`src/rtl/alu_pipe.sv`:
```
// alu_pipe: ALU with a registered output stage and valid/ready handshakes.
// Build option ALU_PIPE_MUL_EN enables the iterative shift-add multiplier (op 111).
module alu_pipe #(
  parameter int WIDTH = 8
) (
  input  logic             clk,
  input  logic             rst_n,
  input  logic             in_valid,
  output logic             in_ready,
  input  logic [2:0]       op,
  input  logic [WIDTH-1:0] data1,
  input  logic [WIDTH-1:0] data2,
  output logic             out_valid,
  input  logic             out_ready,
  output logic [WIDTH-1:0] result,
  output logic             zero,
  output logic             carry,
  output logic             illegal
);

  typedef enum logic [1:0] {
    IDLE = 2'd0,
    BUSY = 2'd1,
    DONE = 2'd2
  } state_t;

  state_t state;
  state_t state_nx;

  logic             out_free;
  logic             accept;
  logic             is_mul;
  logic             mul_last;
  logic             mul_load;
  logic [WIDTH-1:0] mul_prod;

  logic [7:0]       op_dec;
  logic [WIDTH:0]   sum;
  logic [WIDTH:0]   diff;
  logic [WIDTH-1:0] alu_res;
  logic             alu_carry;
  logic             alu_ill;

  assign op_dec = 8'b1 << op;
  assign sum    = {1'b0, data1} + {1'b0, data2};
  assign diff   = {1'b0, data1} - {1'b0, data2};

  // diff[WIDTH] is the borrow, i.e. data1 < data2 unsigned
  always_comb begin
    alu_res   = '0;
    alu_carry = 1'b0;
    alu_ill   = 1'b0;
    unique case (1'b1)
      op_dec[0]: alu_res = data1;
      op_dec[1]: begin
        alu_res   = sum[WIDTH-1:0];
        alu_carry = sum[WIDTH];
      end
      op_dec[2]: begin
        alu_res   = diff[WIDTH-1:0];
        alu_carry = diff[WIDTH];
      end
      op_dec[3]: alu_res = data1 & data2;
      op_dec[4]: alu_res = data1 | data2;
      op_dec[5]: alu_res = data1 ^ data2;
      op_dec[6]: begin
        alu_res = {{(WIDTH-1){1'b0}},
                   $signed(data1) < $signed(data2)};
      end
      op_dec[7]: begin
`ifdef ALU_PIPE_MUL_EN
        alu_ill = 1'b0;
`else
        alu_ill = 1'b1;
`endif
      end
      default: alu_res = '0;
    endcase
  end

`ifdef ALU_PIPE_MUL_EN
  localparam int CW = $clog2(WIDTH);

  logic [WIDTH-1:0] mcand;
  logic [WIDTH-1:0] mplier;
  logic [WIDTH-1:0] acc;
  logic [WIDTH-1:0] acc_nx;
  logic [CW-1:0]    cnt;

  assign is_mul   = op_dec[7];
  assign acc_nx   = acc + (mplier[0] ? mcand : '0);
  assign mul_last = (state == BUSY) && (cnt == CW'(WIDTH-1));
  assign mul_prod = (state == BUSY) ? acc_nx : acc;

  // one multiplier bit per BUSY cycle; acc keeps the product in DONE
  always_ff @(posedge clk or negedge rst_n) begin
    if (!rst_n) begin
      mcand  <= '0;
      mplier <= '0;
      acc    <= '0;
      cnt    <= '0;
    end else if (accept && is_mul) begin
      mcand  <= data1;
      mplier <= data2;
      acc    <= '0;
      cnt    <= '0;
    end else if (state == BUSY) begin
      acc    <= acc_nx;
      mcand  <= mcand << 1;
      mplier <= mplier >> 1;
      cnt    <= cnt + 1'b1;
    end
  end
`else
  assign is_mul   = 1'b0;
  assign mul_last = 1'b0;
  assign mul_prod = '0;
`endif

  always_ff @(posedge clk or negedge rst_n) begin
    if (!rst_n) begin
      state <= IDLE;
    end else begin
      state <= state_nx;
    end
  end

  always_comb begin
    state_nx = state;
    unique case (state)
      IDLE: begin
        if (accept && is_mul) begin
          state_nx = BUSY;
        end
      end
      BUSY: begin
        if (mul_last) begin
          state_nx = out_free ? IDLE : DONE;
        end
      end
      DONE: begin
        if (out_free) begin
          state_nx = IDLE;
        end
      end
      default: state_nx = IDLE;
    endcase
  end

  always_comb begin
    out_free = !out_valid || out_ready;
    in_ready = (state == IDLE) && out_free;
    accept   = in_valid && in_ready;
    mul_load = out_free &&
               (mul_last || (state == DONE));
  end

  always_ff @(posedge clk or negedge rst_n) begin
    if (!rst_n) begin
      out_valid <= 1'b0;
      result    <= '0;
      zero      <= 1'b0;
      carry     <= 1'b0;
      illegal   <= 1'b0;
    end else if (accept && !is_mul) begin
      out_valid <= 1'b1;
      result    <= alu_res;
      zero      <= (alu_res == '0);
      carry     <= alu_carry;
      illegal   <= alu_ill;
    end else if (mul_load) begin
      out_valid <= 1'b1;
      result    <= mul_prod;
      zero      <= (mul_prod == '0);
      carry     <= 1'b0;
      illegal   <= 1'b0;
    end else if (out_valid && out_ready) begin
      out_valid <= 1'b0;
    end
  end

  a_hold: assert property (
    @(posedge clk) disable iff (!rst_n)
    out_valid && !out_ready |=> out_valid && $stable(result)
  );

  a_busy: assert property (
    @(posedge clk) disable iff (!rst_n)
    state != IDLE |-> !in_ready
  );

endmodule

```
`config.mk`:
```
export PLATFORM = asap7
export DESIGN_NAME = alu_pipe
export DESIGN_NICKNAME = d
export VERILOG_FILES = /design/src/rtl/alu_pipe.sv
export SDC_FILE = /design/constraint.sdc
export NUM_CORES = 1
export LEC_CHECK = 0
export BUFFER_PORTS_ARGS = -buffer_cell BUFx2_ASAP7_75t_R
export CAP_MARGIN = 20
export CELL_PAD_IN_SITES_DETAIL_PLACEMENT = 1
export CELL_PAD_IN_SITES_GLOBAL_PLACEMENT = 1
export CORE_ASPECT_RATIO = 1.5
export CORE_MARGIN = 3
export CORE_UTILIZATION = 41
export CORNER = BC
export CTS_BUF_LIST = BUFx8_ASAP7_75t_R
export DETAILED_ROUTE_END_ITERATION = 12
export PLACE_DENSITY = 0.87
export SYNTH_ARGS = -nofsm -noshare
export SYNTH_HDL_FRONTEND = slang
export SYNTH_SLANG_ARGS = --single-unit
```
`constraint.sdc`:
```
# times in ps, capacitances in fF
create_clock -name clk -period 880 [get_ports clk]
set_clock_uncertainty 20 [all_clocks]
set_input_delay 132 -clock clk [delete_from_list [all_inputs] [get_ports clk]]
set_output_delay 132 -clock clk [all_outputs]
set_load 1 [all_outputs]
```
`asap7_excerpts/config.mk`:
```
# Excerpt of asap7/config.mk
# The design's config.mk overrides what is set with ?=.
export DONT_USE_CELLS          = *x1p*_ASAP7* *xp*_ASAP7*
export DONT_USE_CELLS          += SDF* ICG*
export IO_PLACER_H             ?= M4
export IO_PLACER_V             ?= M5
export MIN_ROUTING_LAYER       ?= M2
export MIN_CLK_ROUTING_LAYER   ?= M4
export MAX_ROUTING_LAYER       ?= M7
```
`asap7_excerpts/tech.lef`:
```
# Excerpt of asap7/lef/asap7_tech_1x_201209.lef
LAYER M1
  TYPE ROUTING ;
  DIRECTION VERTICAL ;
  PITCH 0.036 ;
  WIDTH 0.018 ;
END M1
LAYER M2
  TYPE ROUTING ;
  DIRECTION HORIZONTAL ;
  WIDTH 0.018 ;
  PITCH 0.045 0.036 ;
END M2
LAYER M3
  TYPE ROUTING ;
  DIRECTION VERTICAL ;
  PITCH 0.036 ;
  WIDTH 0.018 ;
END M3
LAYER M4
  TYPE ROUTING ;
  DIRECTION HORIZONTAL ;
  PITCH 0.048 ;
  WIDTH 0.024 ;
END M4
LAYER M5
  TYPE ROUTING ;
  DIRECTION VERTICAL ;
  PITCH 0.048 ;
  WIDTH 0.024 ;
END M5
LAYER M6
  TYPE ROUTING ;
  DIRECTION HORIZONTAL ;
  PITCH 0.064 ;
  WIDTH 0.032 ;
END M6
LAYER M7
  TYPE ROUTING ;
  DIRECTION VERTICAL ;
  PITCH 0.064 ;
  WIDTH 0.032 ;
  TYPE ROUTING ;
  DIRECTION VERTICAL ;
END M7
# Excerpt of asap7/lef/asap7sc7p5t_28_R_1x_220121a.lef
SITE asap7sc7p5t
  CLASS CORE ;
  SIZE 0.054 BY 0.270 ;
END asap7sc7p5t
```
`asap7_excerpts/setRC.tcl`:
```
# Excerpt of asap7/setRC.tcl
# kohm/um and fF/um, for estimates until the routed wires are extracted.
set_layer_rc -layer M2 -resistance 4.62311E-02 -capacitance 1.84542E-01
set_layer_rc -layer M3 -resistance 3.63251E-02 -capacitance 1.53955E-01
set_layer_rc -layer M4 -resistance 2.03083E-02 -capacitance 1.89434E-01
set_layer_rc -layer M5 -resistance 1.93005E-02 -capacitance 1.71593E-01
set_layer_rc -layer M6 -resistance 1.18619E-02 -capacitance 1.76146E-01
set_layer_rc -layer M7 -resistance 1.25311E-02 -capacitance 1.47030E-01
set_wire_rc -signal -resistance 3.23151E-02 -capacitance 1.73323E-01
set_wire_rc -clock -resistance 5.13971E-02 -capacitance 1.44549E-01
```
`asap7_excerpts/cells.lib`:
```
/* Excerpt of the cell library that the flow read, with its values unchanged. Cells: for some kinds
   of gate, the type with the most total area after synthesis of run 1. It also covers part of the
   worst setup path after synthesis of run 1. Some of that path's arcs have their delay table, with
   only the index points near the path's slews and loads. Where several tables fit an arc's edges,
   the slowest sets its delay; tables that set no delay on this path are left out. Units and nominal
   conditions, the same in each file, are given once. Other cells, attributes and tables are
   omitted. */
/* asap7/lib/NLDM/asap7sc7p5t_AO_RVT_FF_nldm_211120.lib.gz */
library (asap7sc7p5t_AO_RVT_FF_nldm_211120) {
  delay_model : table_lookup;
  capacitive_load_unit (1,ff);
  leakage_power_unit : "1pW";
  time_unit : "1ps";
  voltage_unit : "1V";
  input_threshold_pct_fall : 50;
  input_threshold_pct_rise : 50;
  nom_temperature : 0;
  nom_voltage : 0.77;
  output_threshold_pct_fall : 50;
  output_threshold_pct_rise : 50;
  slew_lower_threshold_pct_fall : 10;
  slew_lower_threshold_pct_rise : 10;
  slew_upper_threshold_pct_fall : 90;
  slew_upper_threshold_pct_rise : 90;
  operating_conditions (PVT_0P77V_0C) {
    process : 1;
    temperature : 0;
    voltage : 0.77;
  }
  lu_table_template (delay_template_7x7_x1) {
    variable_1 : input_net_transition;
    variable_2 : total_output_net_capacitance;
  }
  cell (AO32x2_ASAP7_75t_R) {
    area : 0.13122;
    pin (Y) {
      direction : output;
      function : "(A1 * A2 * A3) + (B1 * B2)";
      max_capacitance : 92.16;
      timing () {
        related_pin : "A3";
        timing_sense : positive_unate;
        timing_type : combinational;
        when : "(A1 * A2 * !B1 * !B2)";
        cell_rise (delay_template_7x7_x1) {
          index_1 ("5, 10, 20");
          index_2 ("1.44, 2.88, 5.76");
          values ( \
            "21.0673, 23.9429, 28.736", \
            "21.8023, 24.6861, 29.4702", \
            "23.128, 26.0071, 30.7904" \
          );
        }
      }
    }
    pin (A1) {
      direction : input;
      capacitance : 0.561922;
      rise_capacitance : 0.557314;
      fall_capacitance : 0.561922;
    }
    pin (A2) {
      direction : input;
      capacitance : 0.469544;
      rise_capacitance : 0.469544;
      fall_capacitance : 0.466521;
    }
    pin (A3) {
      direction : input;
      capacitance : 0.517215;
      rise_capacitance : 0.517215;
      fall_capacitance : 0.513595;
    }
    pin (B1) {
      direction : input;
      capacitance : 0.487359;
      rise_capacitance : 0.487359;
      fall_capacitance : 0.487201;
    }
    pin (B2) {
      direction : input;
      capacitance : 0.443631;
      rise_capacitance : 0.443631;
      fall_capacitance : 0.438858;
    }
  }
}
/* asap7/lib/NLDM/asap7sc7p5t_INVBUF_RVT_FF_nldm_220122.lib.gz */
library (asap7sc7p5t_INVBUF_RVT_FF_nldm_211120) {
  lu_table_template (delay_template_7x7_x1) {
    variable_1 : input_net_transition;
    variable_2 : total_output_net_capacitance;
  }
  cell (INVx1_ASAP7_75t_R) {
    area : 0.04374;
    leakage_power () {
      value : 32.6162;
    }
    pin (Y) {
      direction : output;
      function : "!A";
      max_capacitance : 46.08;
      timing () {
        related_pin : "A";
        timing_sense : negative_unate;
        timing_type : combinational;
        cell_fall (delay_template_7x7_x1) {
          index_1 ("5, 10, 20, 40");
          index_2 ("0.72, 1.44, 2.88");
          values ( \
            "4.69356, 6.37879, 9.72935", \
            "5.91043, 7.93671, 11.3697", \
            "7.4414, 10.1602, 14.3589", \
            "9.35102, 13.0167, 18.6943" \
          );
        }
      }
    }
    pin (A) {
      direction : input;
      capacitance : 0.683716;
      rise_capacitance : 0.683678;
      fall_capacitance : 0.683716;
    }
  }
}
/* asap7/lib/NLDM/asap7sc7p5t_OA_RVT_FF_nldm_211120.lib.gz */
library (asap7sc7p5t_OA_RVT_FF_nldm_211120) {
  lu_table_template (delay_template_7x7_x1) {
    variable_1 : input_net_transition;
    variable_2 : total_output_net_capacitance;
  }
  cell (OA21x2_ASAP7_75t_R) {
    area : 0.10206;
    leakage_power () {
      value : 118.393;
    }
    pin (Y) {
      direction : output;
      function : "(A1 * B) + (A2 * B)";
      max_capacitance : 92.16;
      timing () {
        related_pin : "A2";
        timing_sense : positive_unate;
        timing_type : combinational;
        cell_rise (delay_template_7x7_x1) {
          index_1 ("20, 40, 80");
          index_2 ("1.44, 2.88");
          values ( \
            "19.3188, 21.8512", \
            "23.0486, 25.6471", \
            "27.9889, 30.6304" \
          );
        }
      }
    }
    pin (A1) {
      direction : input;
      capacitance : 0.618357;
      rise_capacitance : 0.61012;
      fall_capacitance : 0.618357;
    }
    pin (A2) {
      direction : input;
      capacitance : 0.64849;
      rise_capacitance : 0.64849;
      fall_capacitance : 0.648421;
    }
    pin (B) {
      direction : input;
      capacitance : 0.636321;
      rise_capacitance : 0.636321;
      fall_capacitance : 0.629252;
    }
  }
  cell (OA222x2_ASAP7_75t_R) {
    area : 0.17496;
    pin (Y) {
      direction : output;
      function : "(A1 * B1 * C1) + (A1 * B1 * C2) + (A1 * B2 * C1) + (A1 * B2 * C2) + (A2 * B1 * C1) + (A2 * B1 * C2) + (A2 * B2 * C1) + (A2 * B2 * C2)";
      max_capacitance : 92.16;
      timing () {
        related_pin : "C1";
        timing_sense : positive_unate;
        timing_type : combinational;
        when : "(!A1 * A2 * !B1 * B2 * !C2)";
        cell_rise (delay_template_7x7_x1) {
          index_1 ("5, 10, 20");
          index_2 ("1.44, 2.88, 5.76");
          values ( \
            "25.4271, 28.482, 33.5096", \
            "26.1863, 29.2609, 34.2568", \
            "27.5045, 30.5784, 35.584" \
          );
        }
      }
    }
    pin (A1) {
      direction : input;
      capacitance : 0.652848;
      rise_capacitance : 0.652653;
      fall_capacitance : 0.652848;
    }
    pin (A2) {
      direction : input;
      capacitance : 0.609361;
      rise_capacitance : 0.601483;
      fall_capacitance : 0.609361;
    }
    pin (B1) {
      direction : input;
      capacitance : 0.608128;
      rise_capacitance : 0.608128;
      fall_capacitance : 0.601265;
    }
    pin (B2) {
      direction : input;
      capacitance : 0.56258;
      rise_capacitance : 0.561227;
      fall_capacitance : 0.56258;
    }
    pin (C1) {
      direction : input;
      capacitance : 0.611638;
      rise_capacitance : 0.611638;
      fall_capacitance : 0.604465;
    }
    pin (C2) {
      direction : input;
      capacitance : 0.578249;
      rise_capacitance : 0.577228;
      fall_capacitance : 0.578249;
    }
  }
}
/* asap7/lib/NLDM/asap7sc7p5t_SIMPLE_RVT_FF_nldm_211120.lib.gz */
library (asap7sc7p5t_SIMPLE_RVT_FF_nldm_250407) {
  lu_table_template (delay_template_7x7) {
    variable_1 : input_net_transition;
    variable_2 : total_output_net_capacitance;
  }
  cell (AND4x1_ASAP7_75t_R) {
    area : 0.10206;
    pin (Y) {
      direction : output;
      function : "(A * B * C * D)";
      max_capacitance : 46.08;
      timing () {
        related_pin : "D";
        timing_sense : positive_unate;
        timing_type : combinational;
        cell_rise (delay_template_7x7) {
          index_1 ("5, 10, 20");
          index_2 ("0.72, 1.44");
          values ( \
            "21.5407, 24.4278", \
            "22.1376, 25.022", \
            "23.1777, 26.0617" \
          );
        }
      }
    }
    pin (A) {
      direction : input;
      capacitance : 0.65759;
      rise_capacitance : 0.656388;
      fall_capacitance : 0.65759;
    }
    pin (B) {
      direction : input;
      capacitance : 0.613859;
      rise_capacitance : 0.613859;
      fall_capacitance : 0.603316;
    }
    pin (C) {
      direction : input;
      capacitance : 0.612111;
      rise_capacitance : 0.612111;
      fall_capacitance : 0.600632;
    }
    pin (D) {
      direction : input;
      capacitance : 0.630056;
      rise_capacitance : 0.630056;
      fall_capacitance : 0.617848;
    }
  }
  cell (FAx1_ASAP7_75t_R) {
    area : 0.20412;
    pin (CON) {
      direction : output;
      function : "(!A * !B) + (!A * !CI) + (!B * !CI)";
      max_capacitance : 46.08;
      timing () {
        related_pin : "CI";
        timing_sense : negative_unate;
        timing_type : combinational;
        when : "(!A * B)";
        cell_rise (delay_template_7x7) {
          index_1 ("5, 10, 20, 40");
          index_2 ("0.72, 1.44, 2.88");
          values ( \
            "13.4748, 17.357, 24.9282", \
            "14.9002, 18.8075, 26.4331", \
            "17.9819, 21.8717, 29.5052", \
            "23.0376, 27.7676, 35.8551" \
          );
        }
      }
    }
    pin (SN) {
      direction : output;
      function : "(A * B * !CI) + (A * !B * CI) + (!A * B * CI) + (!A * !B * !CI)";
      max_capacitance : 46.08;
    }
    pin (A) {
      direction : input;
      capacitance : 2.04328;
      rise_capacitance : 2.04328;
      fall_capacitance : 2.0414;
    }
    pin (B) {
      direction : input;
      capacitance : 2.24198;
      rise_capacitance : 2.23871;
      fall_capacitance : 2.24198;
    }
    pin (CI) {
      direction : input;
      capacitance : 1.65129;
      rise_capacitance : 1.64904;
      fall_capacitance : 1.65129;
    }
  }
  cell (MAJx2_ASAP7_75t_R) {
    area : 0.13122;
    pin (Y) {
      direction : output;
      function : "(A * B) + (A * C) + (B * C)";
      max_capacitance : 92.16;
      timing () {
        related_pin : "C";
        timing_sense : positive_unate;
        timing_type : combinational;
        when : "(A * !B)";
        cell_rise (delay_template_7x7) {
          index_1 ("5, 10, 20, 40, 80");
          index_2 ("1.44, 2.88, 5.76");
          values ( \
            "17.1537, 19.7419, 24.1581", \
            "18.2485, 20.8352, 25.2554", \
            "20.1717, 22.7621, 27.18", \
            "23.0946, 25.7364, 30.2163", \
            "27.2113, 29.942, 34.5037" \
          );
        }
      }
    }
    pin (A) {
      direction : input;
      capacitance : 0.660089;
      rise_capacitance : 0.660089;
      fall_capacitance : 0.659783;
    }
    pin (B) {
      direction : input;
      capacitance : 1.2507;
      rise_capacitance : 1.23965;
      fall_capacitance : 1.2507;
    }
    pin (C) {
      direction : input;
      capacitance : 1.07706;
      rise_capacitance : 1.07451;
      fall_capacitance : 1.07706;
    }
  }
  cell (NAND2x1_ASAP7_75t_R) {
    area : 0.08748;
    cell_leakage_power : 73.0228;
    leakage_power () {
      value : 73.0228;
    }
    pin (Y) {
      direction : output;
      function : "(!A) + (!B)";
      max_capacitance : 46.08;
    }
    pin (A) {
      direction : input;
      capacitance : 1.07898;
      rise_capacitance : 1.07898;
      fall_capacitance : 1.04531;
    }
    pin (B) {
      direction : input;
      capacitance : 1.08055;
      rise_capacitance : 1.07894;
      fall_capacitance : 1.08055;
    }
  }
}
/* asap7/lib/NLDM/asap7sc7p5t_SEQ_RVT_FF_nldm_220123.lib */
library (asap7sc7p5t_SEQ_RVT_FF_nldm_220123) {
  cell (DFFASRHQNx1_ASAP7_75t_R) {
    area : 0.37908;
    leakage_power () {
      value : 190.671;
    }
    pin (QN) {
      direction : output;
      function : "IQN";
      max_capacitance : 46.08;
    }
    pin (CLK) {
      direction : input;
      capacitance : 0.503152;
      rise_capacitance : 0.503152;
      fall_capacitance : 0.502958;
    }
    pin (D) {
      direction : input;
      capacitance : 0.623429;
      rise_capacitance : 0.623429;
      fall_capacitance : 0.620511;
    }
    pin (RESETN) {
      direction : input;
      capacitance : 0.802909;
      rise_capacitance : 0.802909;
      fall_capacitance : 0.800303;
    }
    pin (SETN) {
      direction : input;
      capacitance : 1.16446;
      rise_capacitance : 1.16211;
      fall_capacitance : 1.16446;
    }
    ff (IQN,IQNN) {
      clear : "!SETN";
      clocked_on : "CLK";
      next_state : "!D";
      preset : "!RESETN";
    }
  }
}
```
Word-level counts from Yosys, hierarchy flattened
Index checks and enable logic that the tools add are counted.

word-level totals
  register bits after elaboration = 14
  logic and storage cells = 44

cells by class
  $lt $le $gt $ge = 1
  $add $sub $neg = 2
  shifts and indexed selects = 1
  equal/unequal tests = 3
  multiplexer cells = 15
  reduce and logical (&&, ||, !) cells = 12
  bitwise logic cells = 4

operators by type and width
  cell                                              number
  one-hot mux 8 bit (7 select lines)                1
  two-way mux 8 bit                                 2
  adder 8 x 8 -> 9 bit                              1
  two-way mux 1 bit                                 9
  subtractor 8 x 8 -> 9 bit                         1
  bitwise AND 8 bit                                 1
  logical NOT 8 bit                                 1
  < comparator 8 bit                                1
  bitwise OR 8 bit                                  1
  << shifter 1 x 3 -> 8 bit (first input constant)  1
  XOR 8 bit                                         1
  logical AND 1 bit                                 4
  one-hot mux 2 bit (2 select lines)                1
  nonzero test 3 bit                                1
  == test 2 x 1 -> 1 bit (second input constant)    1
  == test 2 bit (second input constant)             1
  logical NOT 2 bit                                 1
  two-way mux 2 bit                                 1
  inequality test 2 bit (second input constant)     1
  one-hot mux 1 bit (2 select lines)                1
  AND reduction 2 bit                               1
  nonzero test 2 bit                                1
  OR reduction 2 bit                                1
  logical NOT 1 bit                                 1
  2 further kinds                                   2

Depth between registers and ports, before layout
Gate-level depths: netlist of run 1.

  word-level depth = 5
  gate-level depth with buffers = 17
  mapped depth without buffers = 17

Worst setup path after synthesis of run 1
No wires, ideal clock.

  kind = input port to flip-flop
  start point = in data1[0]
  end point = reg zero
  stages on the path = 16
  data arrival time = 415.7 ps
  library setup time = 14.9 ps
  slack = 429.4 ps
  cell sequence = INVx1 -> AND2x2 -> FAx1 -> INVx1 -> FAx1 -> MAJx2 -> MAJx2 -> MAJx2 -> INVx1 -> MAJx2 -> FAx1 -> OA21x2 -> OA222x2 -> AND4x1 -> AND4x1 -> AO32x2

on the way
  word-level cells in the longest chain between the ends = 4

ends and longest elaborated chain
  what                                               RTL line  source
  start, declared                                    11        input logic [WIDTH-1:0] data1,
  subtractor 8 x 8 -> 9 bit (tied with other cells)  46        assign diff = {1'b0, data1} - {1'b0, data2};
  one-hot mux 8 bit (7 select lines) (*)             53        unique case (1'b1)
  logical NOT 8 bit (*)                              168       zero <= (alu_res == '0);
  two-way mux 1 bit (*)                              165       end else if (accept && !is_mul) begin
  end signal, assigned                               168
  end signal, assigned                               174       zero <= (mul_prod == '0);
  end, declared                                      16        output logic zero,

Mark *: on every way between the ends. The rest lies on a longest branch, timed or not.
A chain may end at the register's enable or synchronous reset.

Worst setup path after layout of run 1
Ends and elaborated chain as after synthesis.

Cells and area after synthesis of run 1, for the excerpt's cell types
cells by type
  library cell                   number  total area (sq um)
  DFFASRHQNx1                    12      4.549
  NAND2x1                        18      1.575
  OA21x2                         14      1.429
  INVx1                          31      1.356
  MAJx2                          10      1.312
  FAx1                           5       1.021
  AND4x1                         7       0.714
  OA222x2                        2       0.350
  AO32x2                         1       0.131
  types not in the excerpt (29)  109     12.174
  all cells                      209     24.611

Slew, load and delay along the worst setup path after synthesis of run 1
No wires, ideal clock.

launch
  kind = input port to flip-flop
  input arrival = 132.0 ps

arcs
  library cell  timing arc  edge in and out  slew at the input (ps)  load (fF)  arc delay (ps)  arrival at the output (ps)
  INVx1         A -> Y      rise -> fall     0.0                     1.23       4.4             136.4
  AND2x2        B -> Y      fall -> fall     6.6                     3.03       16.9            153.3
  FAx1          CI -> CON   fall -> rise     11.1                    0.68       15.0            168.4
  INVx1         A -> Y      rise -> fall     25.3                    2.73       15.0            183.4
  FAx1          CI -> CON   fall -> rise     18.8                    2.15       25.3            208.6
  MAJx2         C -> Y      rise -> rise     40.7                    1.07       22.5            231.1
  MAJx2         C -> Y      rise -> rise     8.3                     1.99       18.9            250.0
  MAJx2         C -> Y      rise -> rise     10.9                    0.68       17.1            267.1
  INVx1         A -> Y      rise -> fall     7.1                     1.08       6.1             273.2
  MAJx2         C -> Y      fall -> fall     7.4                     1.65       20.5            293.7
  FAx1          CI -> CON   fall -> rise     9.4                     0.65       14.3            308.0
  OA21x2        A2 -> Y     rise -> rise     24.9                    0.61       18.8            326.8
  OA222x2       C1 -> Y     rise -> rise     6.6                     1.69       26.2            353.0
  AND4x1        B -> Y      rise -> rise     12.1                    0.63       21.3            374.3
  AND4x1        D -> Y      rise -> rise     10.0                    0.52       21.3            395.6
  AO32x2        A3 -> Y     rise -> rise     9.3                     0.62       20.1            415.7

end of the path
  data arrival time = 415.7 ps
  data required time = 845.1 ps
  slack = 429.4 ps

==> impl_metrics.env, run 1 <==
export IMPL_status="complete, no violations"
export IMPL_cp_required_ps=879
export IMPL_worstPathArrival_ps=444
export IMPL_area_growth_pct=17.24
export IMPL_die_h_um=15.49
export IMPL_relSlewSlack_pct=77.04
export IMPL_finalSetupViolCount=0
export IMPL_boundaryPins=36
export IMPL_initial_core_util_pct=42.80
export IMPL_yosys_cell_types_count=38
export IMPL_hold_depth=1
export IMPL_crit_path_end_kind="flip-flop"
export IMPL_cts_tree="built"
export IMPL_cts_clk_slew_worst_paths_ps=9
export IMPL_grt_pass1_wl_um=938
export IMPL_core_area_um2=57.50
export IMPL_worst_slack_ps=434.7
export IMPL_maxCapViolCount=0
export IMPL_wl_m3_um=321
export IMPL_fmax_ghz=2.246
export IMPL_layout_common_cells="BUFx2 (35), INVx1 (31), NAND2x1 (18)"
export IMPL_crit_fanout=4
export IMPL_place_ws_ps=401.8
export IMPL_clk_latency_ps=32
export IMPL_critPathBufInv=4
export IMPL_grt_max_degree=18
export IMPL_track_usage_pct=3.778
export IMPL_cp_common_cell="MAJx2"
export IMPL_postCtsSetupBuffers=0
export IMPL_min_to="result[3]"
export IMPL_critPathSlowestCell="FAx1"
export IMPL_holdWs_ps=19.60
export IMPL_place_congestion=0.4943
export IMPL_p_leak_nw=16.02
export IMPL_rows=34
export IMPL_fillCellCount=444
export IMPL_wl_per_cell_um=1.936
export IMPL_synth_seq_cells=12
export IMPL_antennaDiodeCount=0
export IMPL_grt_pass1_vias=1929
export IMPL_h_tree_depth=1
export IMPL_clockRootBuffer="BUFx8"
export IMPL_hold_start="result[3]"
export IMPL_die_area_um2=190.9
export IMPL_hold_viol_final=0
export IMPL_clock_sinks=12
export IMPL_drt_iter0_markers=100
export IMPL_cts_resized=0
export IMPL_crit_type="in -> reg"
export IMPL_synth_warnings=1
export IMPL_rr_worst_depth=6
export IMPL_worstReg2RegStart="out_valid"
export IMPL_cp_start_kind="input port"
export IMPL_ant_nets=0
export IMPL_dr_total_vias=1932
export IMPL_syn_area_per_cell_um2=0.1178
export IMPL_grt_overflow=0
export IMPL_r2r_end="zero"
export IMPL_max_slew_worst_pin_slew_ps=73.46
export IMPL_synthCells=209
export IMPL_num_nets_final=272
export IMPL_die_w_um=12.33
export IMPL_wl_m4_um=52
export IMPL_syn_cell_area_um2=24.61
export IMPL_rsz0062_at_grt="no"
export IMPL_period_needed_ps=445.3
export IMPL_power_density_mw_per_mm2=3360
export IMPL_dp_hpwl_um=515.4
export IMPL_io_buffer_count=35
export IMPL_drtPass1Iterations=4
export IMPL_yosysSeqAreaShare_pct=18.48
export IMPL_drive_gt1_share_pct=39.09
export IMPL_irDropWorstVdd_mv=0.5953
export IMPL_drc=0
export IMPL_rrSetupSlack_ps=675
export IMPL_crit_family="adder cells"
export IMPL_cts_max_path_buffers=2
export IMPL_layout_commonest_cell="BUFx2"
export IMPL_cts_buffers=3
export IMPL_crit_chain="BUFx2, INVx1, AND2x2, FAx1, INVx1, FAx1, MAJx2, MAJx2, MAJx2, INVx1, MAJx2, FAx1, OA21x2, OA222x2, AND4x1, AND4x1, AO32x2"
export IMPL_postCtsHoldBufs=0
export IMPL_vias_per_cell=6.212
export IMPL_critical_path_max_stage_delay_ps=27
export IMPL_wirelength_m2_um=188
export IMPL_report_power_total_uw=96.96
export IMPL_fin_setup_tns_ps=0
export IMPL_min_path_type="reg -> reg"
export IMPL_period_share_pct=50.61
export IMPL_fin_util_pct=50.18
export IMPL_routed_wl_um=602
export IMPL_final_max_slew_violation_count=0
==> registers in the layout (all words and copies together), names as in the netlist <==
signal	cells
out_valid	1
zero	1
carry	1
illegal	1
result	8
==> worst register-to-register path, stage delays in order, from the launching register on <==
cell	delay [ps]
DFFASRHQNx1	41
OR2x2	22
NAND2x1	18
AO221x1	28
AOI211x1	17
AND4x1	24
AO32x2	20
==> stage by stage <==
step	instances	instance area [um^2]
floorplan	220	25.09
global placement	307	28.15
detailed placement	307	28.15
CTS	311	28.85
global route	311	28.85
finish	311	28.85
==> worst max-delay path by stage <==
stage                     depth (start not counted)    to  slack, ps  startpoint
after floorplan                                  16  zero        429    data1[0]
after global placement                           17  zero        404    data1[0]
after detailed placement                         17  zero        402    data1[0]
after CTS                                        17  zero        436    data1[0]
after global routing                             17  zero        425    data1[0]
final                                            17  zero        435    data1[0]
==> routing by layer <==
metal	GRT usage, %	part of all wire, %	vias to the layer above
M2	6.233	31	1062
M1	-	-	768
M6	0	0	0
M5	2.065	6.6	0
M4	1.658	8.6	25
M3	8.354	53	77
M7	0	0	-
==> Yosys cell counts (all sizes together) <==
library cell,count,area share [%]
AND2,8,2.8
AND3,10,3.6
AND4,7,2.9
AO21,14,5.0
AO22,2,1.1
AO221,5,3.0
AO32,4,2.0
AOI21,4,1.9
AOI211,5,3.6
AOI221,2,1.7
BUF,16,6.0
DFFASRHQN,12,18
FA,5,4.1
INV,33,6.0
MAJ,10,5.3
NAND2,18,6.4
NAND3,2,1.3
NOR2,3,1.1
OA21,14,5.8
OA211,5,2.4
OA22,1,0.59
OA222,2,1.4
OAI21,4,1.9
OR2,2,0.71
OR3,7,2.5
OR4,1,0.41
TIEHI,1,0.18
XNOR2,9,5.9
XOR2,3,2.0
==> cell families (layout without fill, tap and decap cells) <==
group           after synthesis  count (layout)  share of synthesized area (%)
fa+ha+maj                    15              15                          9.479
xor+xnor                     12              12                          7.938
compound gates               62              62                          30.21
buf+inv                      49              72                          12.03
simple gates                 58              58                          21.68
other cells                   1              12                         0.1777
flops                        12              12                          18.48
==> area by class of cell <==
class | instances | area [um^2] | share of cell area [%]
Clock buffer | 4 | 0.6998 | 2.425
Inverter | 33 | 1.487 | 5.154
Multi-Input combinational cell | 147 | 17.06 | 59.12
Sequential cell | 12 | 4.549 | 15.77
Tap cell | 68 | 1.983 | 6.872
Tie cell | 12 | 0.5249 | 1.819
Timing Repair Buffer | 35 | 2.552 | 8.843
==> where the power goes <==
part	switching [mW]	total [mW]	leakage [nW]	internal (mW)
Sequential	0.00130	0.0224	1.41	0.0211
Combinational	0.0238	0.0469	14.0	0.0231
Clock	0.00721	0.0277	0.609	0.0204
Note: power is estimated with default switching activity, not from simulation.
==> inputs of run 2 (changes only) <==
ABC_AREA = 1   (was default)
CORE_UTILIZATION = 40   (was 41)
PLACE_DENSITY = 0.88   (was 0.87)
clock period = 390 ps   (was 880 ps; I/O delays follow)
==> impl_metrics.env, run 2 <==
export IMPL_crit_chain="BUFx2, INVx1, FAx1, INVx1, FAx1, NAND2x1, AOI21x1, AOI21x1, OA21x2, FAx1, NOR2x1, AO22x1, AOI21x1, NAND2x1, NOR3x1, NAND2x1, OAI21x1"
export IMPL_largest_register="result"
export IMPL_postCtsHoldBufs=0
export IMPL_initial_core_util_pct=42.05
export IMPL_seq_area_um2=4.549
export IMPL_synth_comb_area_leader="simple AND/OR/NAND/NOR gates"
export IMPL_synthCells=249
export IMPL_postCtsSetupBuffers=0
export IMPL_final_max_slew_violation_count=0
export IMPL_syn_cell_area_um2=27.37
export IMPL_critical_path_max_stage_delay_ps=27
export IMPL_rr_worst_depth=10
export IMPL_dp_hpwl_um=572.5
export IMPL_final_cells=365
export IMPL_place_ws_ps=44.31
export IMPL_grt_overflow=0
export IMPL_rrSetupSlack_ps=158
export IMPL_critPathSlowestCell="FAx1"
export IMPL_antennaDiodeCount=0
export IMPL_rows=36
export IMPL_routed_wl_um=633
export IMPL_io_buffer_count=35
export IMPL_crit_path_end_kind="flip-flop"
export IMPL_layout_common_cells="INVx1 (43), NAND2x1 (36), NOR2x1 (36)"
export IMPL_dr_total_vias=1995
export IMPL_cp_required_ps=388
export IMPL_synth_compound_area_share_pct=23.65
export IMPL_largest_register_ffs=8
export IMPL_finalSetupViolCount=0
export IMPL_cts_resized=0
export IMPL_cts_clk_slew_worst_paths_ps=9
export IMPL_synthSimpleGateAreaFrac_pct=39.53
export IMPL_maxCapViolCount=0
export IMPL_boundaryPins=36
export IMPL_wl_m4_um=38
export IMPL_critPathBufInv=3
export IMPL_cts_tree="built"
export IMPL_yosysTopAreaCellShare_pct=16.62
export IMPL_crit_type="in -> reg"
export IMPL_min_path_type="in -> async"
export IMPL_cts_max_path_buffers=2
export IMPL_drt_iter0_markers=24
export IMPL_num_nets_final=322
export IMPL_wl_m3_um=349
export IMPL_p_leak_nw=18.16
export IMPL_vias_per_cell=5.466
export IMPL_die_w_um=12.75
export IMPL_grt_pass1_wl_um=1023
export IMPL_synth_area_leaders="DFFASRHQNx1 (17%), NAND2x1 (12%), NOR2x1 (12%), AOI21x1 (9.0%), INVx1 (6.9%)"
export IMPL_clockRootBuffer="BUFx8"
export IMPL_power_density_mw_per_mm2=6966
export IMPL_crit_fanout=5
export IMPL_drc=0
export IMPL_worst_slack_ps=78.64
export IMPL_yosys_cell_count_top_type="INVx1"
export IMPL_synth_seq_cells=12
export IMPL_area_growth_pct=18.81
export IMPL_layout_commonest_cell="INVx1"
export IMPL_synth_xor_area_share_pct=4.742
export IMPL_wl_per_cell_um=1.734
export IMPL_fillCellCount=505
export IMPL_grt_pass1_vias=2054
export IMPL_synthAdderAreaFrac_pct=3.729
export IMPL_worstPathArrival_ps=310
export IMPL_status="complete, no violations"
export IMPL_fmax_ghz=3.212
export IMPL_relSlewSlack_pct=64.89
export IMPL_fin_setup_tns_ps=0
export IMPL_yosys_area_top_type="DFFASRHQNx1"
export IMPL_hold_viol_final=0
export IMPL_place_inst=361
export IMPL_worstReg2RegStart="out_valid"
export IMPL_grt_max_degree=18
export IMPL_die_h_um=16.13
export IMPL_synth_warnings=1
export IMPL_cp_start_kind="input port"
export IMPL_ant_nets=0
export IMPL_fin_util_pct=49.96
export IMPL_wirelength_m2_um=215
export IMPL_yosysSeqAreaShare_pct=16.62
export IMPL_die_area_um2=205.7
export IMPL_synth_common_cells="INVx1 (43), NAND2x1 (36), NOR2x1 (36)"
export IMPL_irDropWorstVdd_mv=1.169
export IMPL_drtPass1Iterations=4
export IMPL_report_power_total_uw=226.5
export IMPL_track_usage_pct=3.805
export IMPL_clk_latency_ps=33
export IMPL_place_congestion=0.5161
export IMPL_yosys_most_used_dff="DFFASRHQNx1"
export IMPL_syn_area_per_cell_um2=0.1099
export IMPL_h_tree_depth=1
export IMPL_clock_sinks=12
export IMPL_max_slew_worst_pin_slew_ps=112.3
export IMPL_period_needed_ps=311.4
export IMPL_r2r_end="zero"
export IMPL_period_share_pct=79.84
export IMPL_drive_gt1_share_pct=27.99
export IMPL_core_area_um2=65.09
export IMPL_rsz0062_at_grt="no"
export IMPL_cts_buffers=3
export IMPL_crit_family="compound AO/OA/AOI/OAI gates"
export IMPL_multi_input_area_um2=19.61
export IMPL_yosys_cell_types_count=33
export IMPL_async_flop_share_pct=100.0
-- run 2: cell types whose count changed after synthesis, moves of 8 or more --
cell,previous run,this run
OA21x2,14,1
AND3x1,10,2
AOI21x1,4,21
INVx1,31,43
NOR2x1,3,36
OAI21x1,4,12
NAND2x1,18,36
BUFx2,9,1
MAJx2,10,0
-- run 2: layout make-up --
class                      count  area share (%)
clock buffer                   4           2.152
inverter                      51           7.623
multi-input combinational    179           60.31
sequential                    12           13.99
tap                           72           6.457
tie                           12           1.614
timing repair buffer          35           7.848
-- run 2: layer usage --
layer	vias to the layer above	share of wire [%]	GRT usage, %
M4	18	6.0	0.9973
M1	831	-	-
M6	0	0	0
M7	-	0	0
M3	69	55	8.890
M2	1077	34	7.047
M5	0	4.6	1.246
-- run 2: through the flow --
step	instance area (um^2)	hold slack (ps)
finish	32.51	7.246
global route	32.51	9.055
CTS	32.51	7.453
detailed placement	31.81	19.96
global placement	31.81	19.63
floorplan	27.85	18.19
-- run 2: report_power, final --
group          total (mW)  internal (mW)  switching (mW)
registers          0.0484         0.0454         0.00299
logic               0.115         0.0462          0.0692
clock network      0.0626         0.0461          0.0165
total               0.226          0.138          0.0887
-- run 2: logic make-up after synthesis --
kind of cell | count (synthesis)
adders and majority gates | 5
and+or+nand+nor | 109
DFF | 12
xor gates and xnor gates | 8
buffers and inverters | 57
other | 1
AOI/OAI and AO/OA | 57
-- run 2: worst max-delay path by stage --
stage | start | endpoint | slack, ps | cells past startpoint
after detailed placement | data1[1] | zero | 44 | 17
after floorplan | data2[0] | zero | 74 | 17
final | data1[1] | zero | 79 | 17
after global routing | data1[1] | zero | 64 | 17
after global placement | data1[1] | zero | 49 | 17
after CTS | data1[1] | zero | 78 | 17
==> inputs of run 3 (changes only) <==
CORE_UTILIZATION = 41   (was 40)
PLACE_DENSITY = 0.87   (was 0.88)
clock period = 302 ps   (was 390 ps; I/O delays follow)
==> impl_metrics.env, run 3 (synthesis results as in run 2) <==
export IMPL_status="complete, no violations"
export IMPL_fin_setup_tns_ps=0
export IMPL_cts_max_path_buffers=2
export IMPL_grt_pass1_wl_um=1097
export IMPL_power_density_mw_per_mm2=8948
export IMPL_cp_required_ps=300
export IMPL_crit_cells=17
export IMPL_drive_gt1_share_pct=32.14
export IMPL_irDropWorstVdd_mv=1.640
export IMPL_min_path_type="in -> async"
export IMPL_finalSetupViolCount=0
export IMPL_grt_overflow=0
export IMPL_die_h_um=16.01
export IMPL_core_area_um2=64.56
export IMPL_maxCapViolCount=0
export IMPL_grt_max_degree=13
export IMPL_max_slew_worst_pin_slew_ps=66.65
export IMPL_worst_slack_ps=8.496
export IMPL_worstReg2RegStart="out_valid"
export IMPL_period_share_pct=97.19
export IMPL_die_area_um2=202.8
export IMPL_io_buffer_count=35
export IMPL_clk_latency_ps=32
export IMPL_area_growth_pct=23.92
export IMPL_r2r_end="zero"
export IMPL_hold_viol_final=0
export IMPL_ant_nets=0
export IMPL_rr_worst_depth=10
export IMPL_critPathSlowestCell="FAx1"
export IMPL_crit_type="in -> reg"
export IMPL_rrSetupSlack_ps=86
export IMPL_endpoint="zero"
export IMPL_dr_total_vias=2106
export IMPL_p_leak_nw=19.34
export IMPL_cts_clk_slew_worst_paths_ps=9
export IMPL_place_ws_ps=-22.03
export IMPL_die_w_um=12.67
export IMPL_antennaDiodeCount=0
export IMPL_layout_common_cells="INVx1 (42), NAND2x1 (36), NOR2x1 (36)"
export IMPL_track_usage_pct=4.191
export IMPL_boundaryPins=36
export IMPL_cts_tree="built"
export IMPL_final_cells=380
export IMPL_clockRootBuffer="BUFx8"
export IMPL_place_inst=372
export IMPL_grt_pass1_vias=2216
export IMPL_drt_iter0_markers=23
export IMPL_drc=0
export IMPL_critical_path_max_stage_delay_ps=25
export IMPL_startpoint="data1[0]"
export IMPL_clock_sinks=12
export IMPL_period_needed_ps=293.5
export IMPL_layout_commonest_cell="INVx1"
export IMPL_h_tree_depth=1
export IMPL_largest_register_ffs=8
export IMPL_routed_wl_um=694
export IMPL_critPathBufInv=2
export IMPL_crit_family="compound AO/OA/AOI/OAI gates"
export IMPL_worstPathArrival_ps=292
export IMPL_crit_chain="BUFx2, NOR2x1, FAx1, INVx1, FAx1, NAND2x1, AOI21x1, AOI21x1, OA21x2, FAx1, NOR2x1, AO22x2, AOI21x1, NAND2x1, NOR3x1, NAND2x1, OAI21x1"
export IMPL_wl_per_cell_um=1.826
export IMPL_final_max_slew_violation_count=0
export IMPL_dp_hpwl_um=619.4
export IMPL_crit_path_end_kind="flip-flop"
export IMPL_num_nets_final=337
export IMPL_cts_buffers=3
export IMPL_place_congestion=0.5112
export IMPL_rows=36
export IMPL_relSlewSlack_pct=79.17
export IMPL_cp_start_kind="input port"
export IMPL_crit_fanout=2
export IMPL_drtPass1Iterations=4
export IMPL_vias_per_cell=5.542
export IMPL_fmax_ghz=3.407
export IMPL_holdWs_ps=5.615
export IMPL_largest_register="result"
export IMPL_initial_core_util_pct=42.39
-- run 3: changes by cell type in the layout (fill, tap and decap cells not counted) --
| cell | delta |
|---|---|
| BUFx3 | +14 |
| AO22x1 | -1 |
| AO22x2 | +1 |
| BUFx6f | +1 |
| INVx1 | -1 |
| INVx2 | +1 |
-- run 3: power by group --
part           switching, mW  total (mW)  internal (mW)  leakage, nW
combinational         0.0929       0.160         0.0670         17.4
sequential           0.00420      0.0629         0.0587         1.35
clock                 0.0211      0.0807         0.0596        0.609
total                  0.118       0.303          0.185         19.3
-- run 3: cell type report --
| type | instances | area [um^2] |
|---|---|---|
| sequential | 12 | 4.549 |
| tie | 12 | 0.5249 |
| clock buffer | 4 | 0.6998 |
| inverter | 51 | 2.493 |
| tap | 72 | 2.100 |
| timing repair buffer | 50 | 3.922 |
| fill | 511 | 30.65 |
| multi-input combinational | 179 | 19.62 |
-- run 3: through the flow --
stage	power, mW	instance area, um^2	utilization [%]
after floorplan	0.1810	27.85	-
final	0.3035	33.91	52.53
after detailed placement	0.2215	32.78	50.77
after CTS	0.3031	33.55	51.96
after global placement	0.2179	32.78	50.77
after global routing	0.3163	33.91	52.53
-- run 3: per-layer routing --
layer / vias up / track usage (%) / share of wire, % / wire length [um]
M3: 73 / 10.04 / 56 / 392
M6: 0 / 0 / 0 / 0
M5: 0 / 1.996 / 6.6 / 46
M7: - / 0 / 0 / 0
M1: 861 / - / - / -
M4: 21 / 0.8507 / 4.6 / 32
M2: 1151 / 7.105 / 32 / 223
-- run 3: how the worst min path moves through the flow --
stage	startpoint	end	slack [ps]
finish	rst_n	result[2]	6
CTS	rst_n	result[1]	6
floorplan	rst_n	carry	8
global route	rst_n	result[1]	7
detailed placement	carry	carry	21
global placement	result[3]	result[3]	20
-- run 3: what timing repair did --
| action | 4_1_cts | 5_1_grt |
|---|---|---|
| hold buffers | 1 | 0 |
| setup endpoints to repair | 0 | 1 |
| setup buffers | 0 | 3 |
| resized for setup | 0 | 5 |
| endpoints found under the hold margin | 12 | 0 |
